## src/rtl/led_pkg.sv

```systemverilog
// Shared parameters and types for the LED PWM driver.
package led_pkg;

    localparam int NUM_LED  = 5;
    localparam int DUTY_W   = 8;
    localparam int IDX_W    = 3;
    localparam int PRESCALE = 47;

    typedef logic [DUTY_W-1:0] duty_t;

    localparam duty_t LED_MAX = duty_t'((1 << DUTY_W) - 1);

    // Number of phase steps in one PWM period for a given duty width.
    function automatic int period_steps(input int w);
        return (1 << w) - 1;
    endfunction

endpackage

```

## src/rtl/pwm_timebase.sv

```systemverilog
// Prescaled phase counter for the PWM period; phase steps 0..MAX-1, wrap marks the last step.
// Holds its count while en is low; tick and wrap are combinational from the current count.
module pwm_timebase #(
    parameter int DUTY_W   = 8,
    parameter int PRESCALE = 47
) (
    input  logic              clk,
    input  logic              rst,
    input  logic              en,
    output logic [DUTY_W-1:0] phase,
    output logic              tick,
    output logic              wrap
);
    import led_pkg::*;

    localparam int CNT_W = $clog2(PRESCALE) + 1;
    localparam logic [CNT_W-1:0]  CNT_LAST   = CNT_W'(PRESCALE - 1);
    localparam logic [DUTY_W-1:0] PHASE_LAST = DUTY_W'(period_steps(DUTY_W) - 1);

    logic [CNT_W-1:0] cnt;

    assign tick = en && (cnt == CNT_LAST);
    assign wrap = tick && (phase == PHASE_LAST);

    always_ff @(posedge clk or posedge rst) begin
        if (rst) begin
            cnt   <= '0;
            phase <= '0;
        end else if (tick) begin
            cnt   <= '0;
            phase <= wrap ? '0 : phase + 1'b1;
        end else if (en) begin
            cnt   <= cnt + 1'b1;
        end
    end

endmodule

```

## src/rtl/led_pwm_driver.sv

```systemverilog
// Per-LED PWM brightness with shadow registers that apply only at a period boundary.
// Write port is always ready after reset; shadow to active copy happens on phase wrap.
module led_pwm_driver #(
    parameter int NUM_LED  = led_pkg::NUM_LED,
    parameter int DUTY_W   = led_pkg::DUTY_W,
    parameter int PRESCALE = led_pkg::PRESCALE,
    parameter int IDX_W    = led_pkg::IDX_W
) (
    input  logic               clk,
    input  logic               rst,
    input  logic               en,
    input  logic               wr_valid,
    output logic               wr_ready,
    input  logic [IDX_W-1:0]   wr_idx,
    input  logic [DUTY_W-1:0]  wr_duty,
    output logic [NUM_LED-1:0] led,
    output logic               period_start,
    output logic               update_pending
);
    import led_pkg::*;

    logic [DUTY_W-1:0] shadow [NUM_LED];
    logic [DUTY_W-1:0] active [NUM_LED];
    logic [DUTY_W-1:0] phase;
    logic              tick;
    logic              wrap;
    logic              load;
    logic              accept;
    logic              idx_ok;
    logic              wr_hit;

    pwm_timebase #(
        .DUTY_W   (DUTY_W),
        .PRESCALE (PRESCALE)
    ) u_timebase (
        .clk   (clk),
        .rst   (rst),
        .en    (en),
        .phase (phase),
        .tick  (tick),
        .wrap  (wrap)
    );

    assign load   = tick && wrap;
    assign accept = wr_valid && wr_ready;
    assign idx_ok = ({1'b0, wr_idx} < (IDX_W+1)'(NUM_LED));
    assign wr_hit = accept && idx_ok;

    // Active loads sample the pre-write shadow, so a write on the wrap edge waits a period.
    always_ff @(posedge clk or posedge rst) begin
        if (rst) begin
            for (int i = 0; i < NUM_LED; i++) begin
                shadow[i] <= '0;
                active[i] <= '0;
                led[i]    <= 1'b0;
            end
        end else begin
            for (int i = 0; i < NUM_LED; i++) begin
                if (wr_hit && (wr_idx == IDX_W'(i)))
                    shadow[i] <= wr_duty;
                if (load)
                    active[i] <= shadow[i];
                led[i] <= en && (phase < active[i]);
            end
        end
    end

    always_ff @(posedge clk or posedge rst) begin
        if (rst) begin
            wr_ready       <= 1'b0;
            period_start   <= 1'b0;
            update_pending <= 1'b0;
        end else begin
            wr_ready     <= 1'b1;
            period_start <= load;
            if (wr_hit)
                update_pending <= 1'b1;
            else if (load)
                update_pending <= 1'b0;
        end
    end

endmodule

```

## config.mk

```make
export PLATFORM = ihp-sg13g2
export DESIGN_NAME = led_pwm_driver
export DESIGN_NICKNAME = d
export VERILOG_FILES = /design/src/rtl/led_pkg.sv /design/src/rtl/pwm_timebase.sv /design/src/rtl/led_pwm_driver.sv
export SDC_FILE = /design/constraint.sdc
export NUM_CORES = 1
export LEC_CHECK = 0
export BUFFER_PORTS_ARGS = -buffer_cell sg13g2_buf_2
export CORE_MARGIN = 20
export CORE_UTILIZATION = 30
export CTS_CLUSTER_SIZE = 8
export DETAILED_ROUTE_END_ITERATION = 12
export PLACE_DENSITY_LB_ADDON = 0.15
export SKIP_LAST_GASP = 1
export SLEW_MARGIN = 25
export SYNTH_ARGS = -nofsm -noshare
export SYNTH_HDL_FRONTEND = slang
export SYNTH_SLANG_ARGS = --single-unit
```

## constraint.sdc

```tcl
create_clock -name clk -period 3.2 [get_ports clk]
set_input_delay 0.8 -clock clk [delete_from_list [all_inputs] [get_ports clk]]
set_output_delay 0.8 -clock clk [all_outputs]
set_load 0.05 [all_outputs]
```

==> flow_summary.ini, run 1 <==
[die]
ioPinCount = 23
dieHeight_um = 207
nWellTaps = 0
die_w_um = 207
fp-row-count = 43
start_util = 0.309
die_area_um2 = 42900
core_area_um2 = 27100

[worst_setup_path]
setup.worst_path.start = en
critPathMaxFanout = 8
cp_data_arrival_time_ns = 2.33
worstRegToRegCells = 6
rr_startpoint = u_timebase.phase[1]
criticalPathCategory = input pin to flop
cp-end-kind = flop
r2r_setup_slack_ns = 1.34
setup.worst_path.start_class = input pin
r2r_end = active[19]
crit_end = active[19]
crit_required_ns = 3.38

[yosys]
synth_area_um2 = 8380
synth_top_area_cell = dfrbpq_1
synth_seq_cells = 103
syn_avg_cell_area_um2 = 22.2
yosysWarnings = 1
synthTopCellsByArea = dfrbpq_1 60%, mux2_1 17%, o21ai_1 3.8%, nand2b_1 2.4%, nor2b_1 1.8%
ys_seq_area_frac = 0.602
netlist_instances = 377
synth_top_area_frac = 0.602
ys_types = 29
syn-num-nets = 392

[clock_network]
path_clk_slew_ns = 0.03
numCtsBuffers = 17
htreeDepth = 4
cts_tree = built
holdBufCountCts = 0
postCtsSetupRepairBufs = 0
clk-insertion-delay-late_ns = 0.30
clock_sinks = 103
ctsResizeCount = 0
clk_path_buf_depth = 2
root_buffer = buf_8

[place]
port_buffers = 22
place.gp.congestion = 0.468
dp_cells = 416
pre_cts_ws_ns = 0.738
dp_hpwl_um = 10700

[timing]
drv_fanout = 1
max_slew_margin = 0.724
worst_pin_slew_ns = 0.692
setup_viol = 0
fin_ws_ns = 1.05
rsz0062_at_grt = no
finalHoldViolations = 0
timing.final.crit_share = 0.672
setup_tns_ns = 0
slew_viol_final = 0
clock.fmax_mhz = 465
period_needed_ns = 2.15
finClkSkew_ns = 0.00870

[routing]
drc = 0
vias = 2882
vias_per_cell = 6.52
first_pass_iters = 4
drtAntennaViolNets = 0
wl_metal4_um = 205
drt-total-wl_um = 14100
routedWlPerCell_um = 31.9
drt-initial-drc-count = 144
wl_metal2_um = 7250
wl_metal3_um = 6630

[grt]
grt_usage = 0.0473
grt_pass1_wl_um = 22100
grt_max_degree = 17
grt_pass1_vias = 3141
grt_overflow_total = 0
antenna_found_initial = 0

[run_status]
violations = fanout limit
outcome = finished, violations left

[min_path]
min_path_cells = 1
holdCritPathClass = flop to flop

[pwr]
power.density_nw_per_um2 = 349
p_leak_nw = 1160
irDropWorstVdd_v = 0.00608

[job]
drv_cap = 0

[finish]
mostFrequentLayoutCell = dfrbpq_1
layoutNonFillerInstCount = 442
nFillCells = 1687
drive_gt1_frac = 0.0973
final_util = 0.348
final_cell_mix = 103 x dfrbpq_1, 80 x mux2_1, 35 x o21ai_1
area_growth_syn_to_layout_pct = 12.5
multi_input_comb_area_um2 = 3060
seq_area_um2 = 5050
nets = 450
antenna_cells = 0
-- power breakdown --
part | switching (mW) | internal [mW] | total, mW
clock | 0.374 | 0.757 | 1.13
combinational | 0.0719 | 0.0875 | 0.159
sequential | 0.0682 | 1.93 | 2.00
total | 0.514 | 2.78 | 3.29
-- Yosys cell counts, drive strengths merged --
library cell	instances
dfrbpq	103
mux2	80
o21ai	35
nand2b	22
nor2b	18
buf	15
inv	14
nor2	14
nand2	11
nand3	11
a221oi	8
a22oi	8
a21oi	7
nor4	5
a21o	3
and3	3
nand4	3
nor3	3
or2	3
xnor2	3
xor2	3
and2	2
and4	2
tiehi	1
-- flip-flops by register name (all words and copies together) (netlist names) --
register,cells
active,40
led,5
period_start,1
shadow,40
u_timebase.cnt,7
u_timebase.phase,8
update_pending,1
wr_ready,1
-- final cells by class --
type / count / share of cell area
clock buffer: 17 / 0.0795
multi-input combinational: 244 / 0.325
sequential: 103 / 0.535
clock inverter: 9 / 0.00520
tie: 1 / 0.000770
inverter: 14 / 0.00809
timing repair buffer: 54 / 0.0458
-- layer usage --
metal	part of all wire	global-route usage	vias to the layer above
Metal5	0	0	-
Metal4	0.015	0	0
Metal3	0.47	0.0815	31
Metal2	0.51	0.111	1306
Metal1	-	-	1545
-- how the worst min path moves through the flow --
| stage | start | to | slack, ns |
|---|---|---|---|
| finish | u_timebase.cnt[6] | u_timebase.cnt[6] | 0.30 |
| global route | shadow[29] | active[29] | 0.31 |
| CTS | u_timebase.cnt[6] | u_timebase.cnt[6] | 0.30 |
| detailed placement | u_timebase.cnt[6] | u_timebase.cnt[6] | 0.29 |
| global placement | u_timebase.cnt[6] | u_timebase.cnt[6] | 0.28 |
| floorplan | u_timebase.cnt[6] | u_timebase.cnt[6] | 0.27 |
-- worst max-delay path: stages --
cell	delay, ns
buf_2	0.07
nor2b_2	0.11
nand3_1	0.14
or2_1	0.20
nor3_2	0.32
buf_1	0.23
buf_1	0.24
mux2_1	0.21
-- metrics by stage --
step | power, mW | area (µm²) | hold slack, ns
after floorplan | 2.12 | 8380 | 0.270
after global placement | 2.18 | 8630 | 0.284
after detailed placement | 2.18 | 8630 | 0.287
after CTS | 3.32 | 9420 | 0.298
after global routing | 3.40 | 9420 | 0.306
final | 3.29 | 9420 | 0.299
-- cell families (layout without fill, tap and decap cells) --
| group | Yosys count | count (layout) | share of synthesized area |
|---|---|---|---|
| AO/OA/AOI/OAI | 61 | 61 | 0.0743 |
| XOR/XNOR | 6 | 6 | 0.0104 |
| buffers and inverters | 29 | 94 | 0.0308 |
| flip-flops | 103 | 103 | 0.602 |
| multiplexers | 80 | 80 | 0.173 |
| other | 1 | 1 | 0.000867 |
| AND/OR/NAND/NOR | 97 | 97 | 0.108 |
Power figures use the tool's default switching activity.
==> run 2, diff against run 1 <==
- clock period: 3.2 -> 1.94 ns (I/O delays scaled with it)
==> run 2 against run 1 <==
Compared with the run above: register-to-register slack worse by 0.96 ns; core utilization is 0.44 points higher; wire length is 2.1% higher; die area stayed put; critical path depth is 2 lower; the flow still finishes with violations (fanout limit); design area is 1.3% higher; cell count is 1.8% higher; critical path type is now flop to flop.
==> flow_summary.ini, run 2 (synthesized netlist as in run 1, its figures left out) <==
[run_status]
outcome = finished, violations left
violations = fanout limit

[timing]
holdWs_ns = 0.290
worst_pin_slew_ns = 0.319
max_slew_margin = 0.873
finalHoldViolations = 0
finClkSkew_ns = 0.00974
drv_fanout = 1
timing.final.crit_share = 0.806
slew_viol_final = 0
rsz0062_at_grt = no
setup_tns_ns = 0
period_needed_ns = 1.56
setup_viol = 0
clock.fmax_mhz = 639

[worst_setup_path]
cp-end-kind = flop
crit_required_ns = 2.13
criticalPathCategory = flop to flop
rr_startpoint = u_timebase.phase[4]
setup.worst_path.start = u_timebase.phase[4]
critPathMaxFanout = 8
r2r_end = active[4]
crit_end = active[4]
setup.worst_path.start_class = flop
worstRegToRegCells = 6
r2r_setup_slack_ns = 0.38
cp_data_arrival_time_ns = 1.75

[min_path]
holdCritPathClass = flop to flop
min_from = u_timebase.cnt[6]
min_path_cells = 1

[grt]
grt_pass1_wl_um = 22400
grt_max_degree = 17
grt_pass1_vias = 3165
antenna_found_initial = 0
grt_usage = 0.0483
grt_overflow_total = 0

[clock_network]
htreeDepth = 4
clk-insertion-delay-late_ns = 0.30
holdBufCountCts = 0
clk_path_buf_depth = 2
path_clk_slew_ns = 0.03
root_buffer = buf_8
cts_tree = built
ctsResizeCount = 0
clock_sinks = 103
numCtsBuffers = 17
postCtsSetupRepairBufs = 0

[die]
die_w_um = 207
fp-row-count = 43
ioPinCount = 23
start_util = 0.309
nWellTaps = 0
die_area_um2 = 42900
dieHeight_um = 207
core_area_um2 = 27100

[place]
place.gp.congestion = 0.477
dp_cells = 424
port_buffers = 22
dp_hpwl_um = 11000

[routing]
drt-total-wl_um = 14400
drc = 0
vias_per_cell = 6.62
first_pass_iters = 4
drt-initial-drc-count = 187
vias = 2978
routedWlPerCell_um = 32.0
drtAntennaViolNets = 0

[finish]
final_util = 0.352
drive_gt1_frac = 0.116
antenna_cells = 0
final_cell_mix = 103 x dfrbpq_1, 80 x mux2_1, 35 x o21ai_1
area_growth_syn_to_layout_pct = 13.9
top_regs = active (40), shadow (40), u_timebase.phase (8)
nets = 458
mostFrequentLayoutCell = dfrbpq_1
layoutNonFillerInstCount = 450

[job]
drv_cap = 0

[pwr]
p_leak_nw = 1160
irDropWorstVdd_v = 0.00547
power.density_nw_per_um2 = 571
-- run 2: worst max-delay path, cell delays in order (launching register included) --
cell and delay [ns]:
dfrbpq_1 0.25, and4_1 0.24, nand3_1 0.19, nor3_2 0.27, buf_8 0.16, buf_2 0.15
mux2_1 0.18
-- run 2: stage by stage --
stage	area [µm²]	worst slack [ns]	power, mW
after CTS	9540	0.309	5.50
after global placement	8740	0.0994	3.61
final	9540	0.376	5.45
after detailed placement	8740	0.0618	3.61
after global routing	9540	0.195	5.64
after floorplan	8380	0.346	3.50
-- run 2: cell type report --
cell class / count / area, µm²
Timing Repair Buffer: 62 / 548
Clock inverter: 9 / 49.0
Tie cell: 1 / 7.26
Inverter: 14 / 78.0
Fill cell: 1667 / 17500
Multi-Input combinational cell: 244 / 3060
Sequential cell: 103 / 5050
Clock buffer: 17 / 749
-- run 2: how the worst min path moves through the flow --
stage | end | slack, ns
after global routing | u_timebase.cnt[6] | 0.31
after detailed placement | u_timebase.cnt[6] | 0.29
after global placement | u_timebase.cnt[6] | 0.28
after floorplan | u_timebase.cnt[6] | 0.27
after CTS | u_timebase.cnt[6] | 0.30
final | u_timebase.cnt[6] | 0.29
-- run 2: per-layer routing --
metal | routed length, µm | share of wire | GRT usage | vias up
Metal1 | - | - | - | 1559
Metal2 | 7110 | 0.49 | 0.111 | 1369
Metal3 | 7040 | 0.49 | 0.0844 | 50
Metal4 | 235 | 0.016 | 0.000523 | 0
Metal5 | 0 | 0 | 0 | -
-- run 2: report_power, final --
group	internal, mW	switching, mW
combinational	0.147	0.122
clock	1.25	0.626
sequential	3.19	0.118
total	4.59	0.867
==> run 3, diff against run 2 <==
- ABC_AREA: default -> 1
- clock period: 1.94 -> 1.37 ns (I/O delays scaled with it)
==> run 3 against run 2 <==
Compared with the run above: the flow still finishes with violations (fanout limit); sequential share of layout area fell by 1.4 points; worst setup slack got worse by 0.21 ns; core utilization rose by 0.87 points; critical path depth rose by 1; hold slack got worse by 0.051 ns; cell count rose by 35%; flip-flop and latch count did not move; register-to-register slack got worse by 0.21 ns; critical endpoint is now u_timebase.phase[1]; largest cell class unchanged.
==> flow_summary.ini, run 3 <==
[pwr]
clkPwrFrac = 0.330
power.density_nw_per_um2 = 816
seq_power_share = 0.580
p_sw_frac = 0.179
irDropWorstVdd_v = 0.00569
power.switching_mw = 1.44
p_leak_nw = 1130
p_int_mw = 6.57
p_comb_frac = 0.089
p_total_mw = 8.00

[worst_setup_path]
criticalPathCategory = flop to flop
crit_buf_inv = 3
critPathMaxFanout = 8
crit_required_ns = 1.54
critPathTopFamily = buffers and inverters
crit_top_cell = buf_1
rr_startpoint = u_timebase.cnt[4]
max_stage_delay_ns = 0.20
r2r_setup_slack_ns = 0.17
crit_chain = inv_1 > nand4_1 > nor4_2 > buf_1 > buf_1 > nand3_1 > o21ai_1
worstRegToRegCells = 7
cp-end-kind = flop
setup.worst_path.start_class = flop
cpMaxStageDelayCell = dfrbpq_1
cp_data_arrival_time_ns = 1.37
r2r_end = u_timebase.phase[1]

[yosys]
synth_top_area_cell = dfrbpq_1
synth_area_um2 = 8430
netlist_instances = 513
synthTopCellsByArea = dfrbpq_1 60%, o21ai_1 9.9%, nand2_1 9.0%, inv_1 5.2%, a22oi_1 3.5%
ys_types = 23
netlist_top_cells_count = 105 x nand2_1, 103 x dfrbpq_1, 92 x o21ai_1
syn-num-nets = 528
synth_top_area_frac = 0.599
synth.most_common_cell = nand2_1
synth_seq_cells = 103
synthFlopType = dfrbpq_1
ys_seq_area_frac = 0.599
yosysWarnings = 1
syn_avg_cell_area_um2 = 16.4

[clock_network]
clk-insertion-delay-late_ns = 0.31
cts_tree = built
numCtsBuffers = 17
holdBufCountCts = 0
path_clk_slew_ns = 0.03
root_buffer = buf_8
ctsResizeCount = 0
clock_sinks = 103
clk_path_buf_depth = 2
postCtsSetupRepairBufs = 0
htreeDepth = 4

[timing]
finalHoldViolations = 0
slew_viol_final = 0
timing.final.crit_share = 0.878
period_needed_ns = 1.20
setup_viol = 0
max_slew_margin = 0.911
setup_tns_ns = 0
finClkSkew_ns = 0.0133
clock.fmax_mhz = 831
worst_pin_slew_ns = 0.224
drv_fanout = 1
rsz0062_at_grt = no

[finish]
top_regs = active (40), shadow (40), u_timebase.phase (8)
antenna_cells = 0
final_util = 0.361
area_growth_syn_to_layout_pct = 16.4
drive_gt1_frac = 0.104
final_cell_mix = 105 x nand2_1, 103 x dfrbpq_1, 92 x o21ai_1
mostFrequentLayoutCell = nand2_1
nets = 615

[routing]
routedWlPerCell_um = 24.8
drtAntennaViolNets = 0
wl_metal2_um = 7650
vias = 3532
drt-initial-drc-count = 174
drt-total-wl_um = 15000
wl_metal3_um = 7070
wl_metal4_um = 314
drc = 0
first_pass_iters = 4
vias_per_cell = 5.82

[die]
ioPinCount = 23
fp-row-count = 43
dieHeight_um = 208
die_area_um2 = 43100
die_w_um = 208
start_util = 0.310
core_area_um2 = 27200
nWellTaps = 0

[run_status]
violations = fanout limit
outcome = finished, violations left

[grt]
grt_max_degree = 17
grt_pass1_wl_um = 24300
grt_usage = 0.0505
grt_overflow_total = 0
grt_pass1_vias = 3716
antenna_found_initial = 0

[min_path]
min_from = wr_duty[3]
min_path_cells = 3
holdCritPathClass = input pin to flop
whs_endpoint = shadow[35]

[place]
dp_hpwl_um = 11900
port_buffers = 22
place.gp.congestion = 0.497

[job]
drv_cap = 0
[run 3: final cells by class]
| class | instances | area (µm²) |
|---|---|---|
| clock buffers | 17 | 749 |
| clock inverters | 9 | 49.0 |
| fillers | 1744 | 17300 |
| inverters | 81 | 446 |
| multi-input cells | 305 | 2720 |
| flip-flops and latches | 103 | 5050 |
| tie cells | 1 | 7.26 |
| repair buffers | 91 | 793 |
[run 3: power by group through the flow]
stage | clock network [mW] | registers [mW] | logic, mW
floorplan | 0 | 4.65 | 0.511
global placement | 0 | 4.67 | 0.713
detailed placement | 0 | 4.68 | 0.728
CTS | 2.71 | 4.65 | 0.732
global route | 2.82 | 4.67 | 0.828
finish | 2.64 | 4.64 | 0.716
[run 3: cells by family after synthesis]
kind of cell	share of synthesized area
AO/OA/AOI/OAI	0.155
AND/OR/NAND/NOR	0.151
multiplexers	0.00431
buffers and inverters	0.0780
XOR/XNOR	0.0121
other	0.000861
flip-flops	0.599
[run 3: per-stage QoR]
stage	hold slack [ns]	instances	instance area, µm²	worst slack [ns]
3_5_place_dp	0.284	581	9010	0.0400
4_1_cts	0.216	607	9810	0.175
6_report	0.239	607	9810	0.167
2_1_floorplan	0.268	513	8430	0.0961
3_3_place_gp	0.284	579	8990	0.0846
5_1_grt	0.204	607	9810	0.0341
[run 3: worst reg2reg max path, stage by stage (launching register included)]
cell      delay (ns)
dfrbpq_1        0.20
inv_1           0.07
nand4_1         0.13
nor4_2          0.14
buf_1           0.17
buf_1           0.17
nand3_1         0.13
o21ai_1         0.06
[run 3: how the worst max path moves through the flow]
stage | from | to | cells past startpoint
3_5_place_dp | en | u_timebase.phase[1] | 7
4_1_cts | u_timebase.cnt[4] | active[29] | 8
3_3_place_gp | en | u_timebase.phase[2] | 7
2_1_floorplan | en | active[0] | 8
5_1_grt | u_timebase.cnt[4] | active[29] | 8
6_report | u_timebase.cnt[4] | u_timebase.phase[1] | 7
[run 3: metal layers]
metal	global-route usage	part of all wire
Metal2	0.119	0.51
Metal3	0.0866	0.47
Metal4	0	0.021
Metal5	0	0
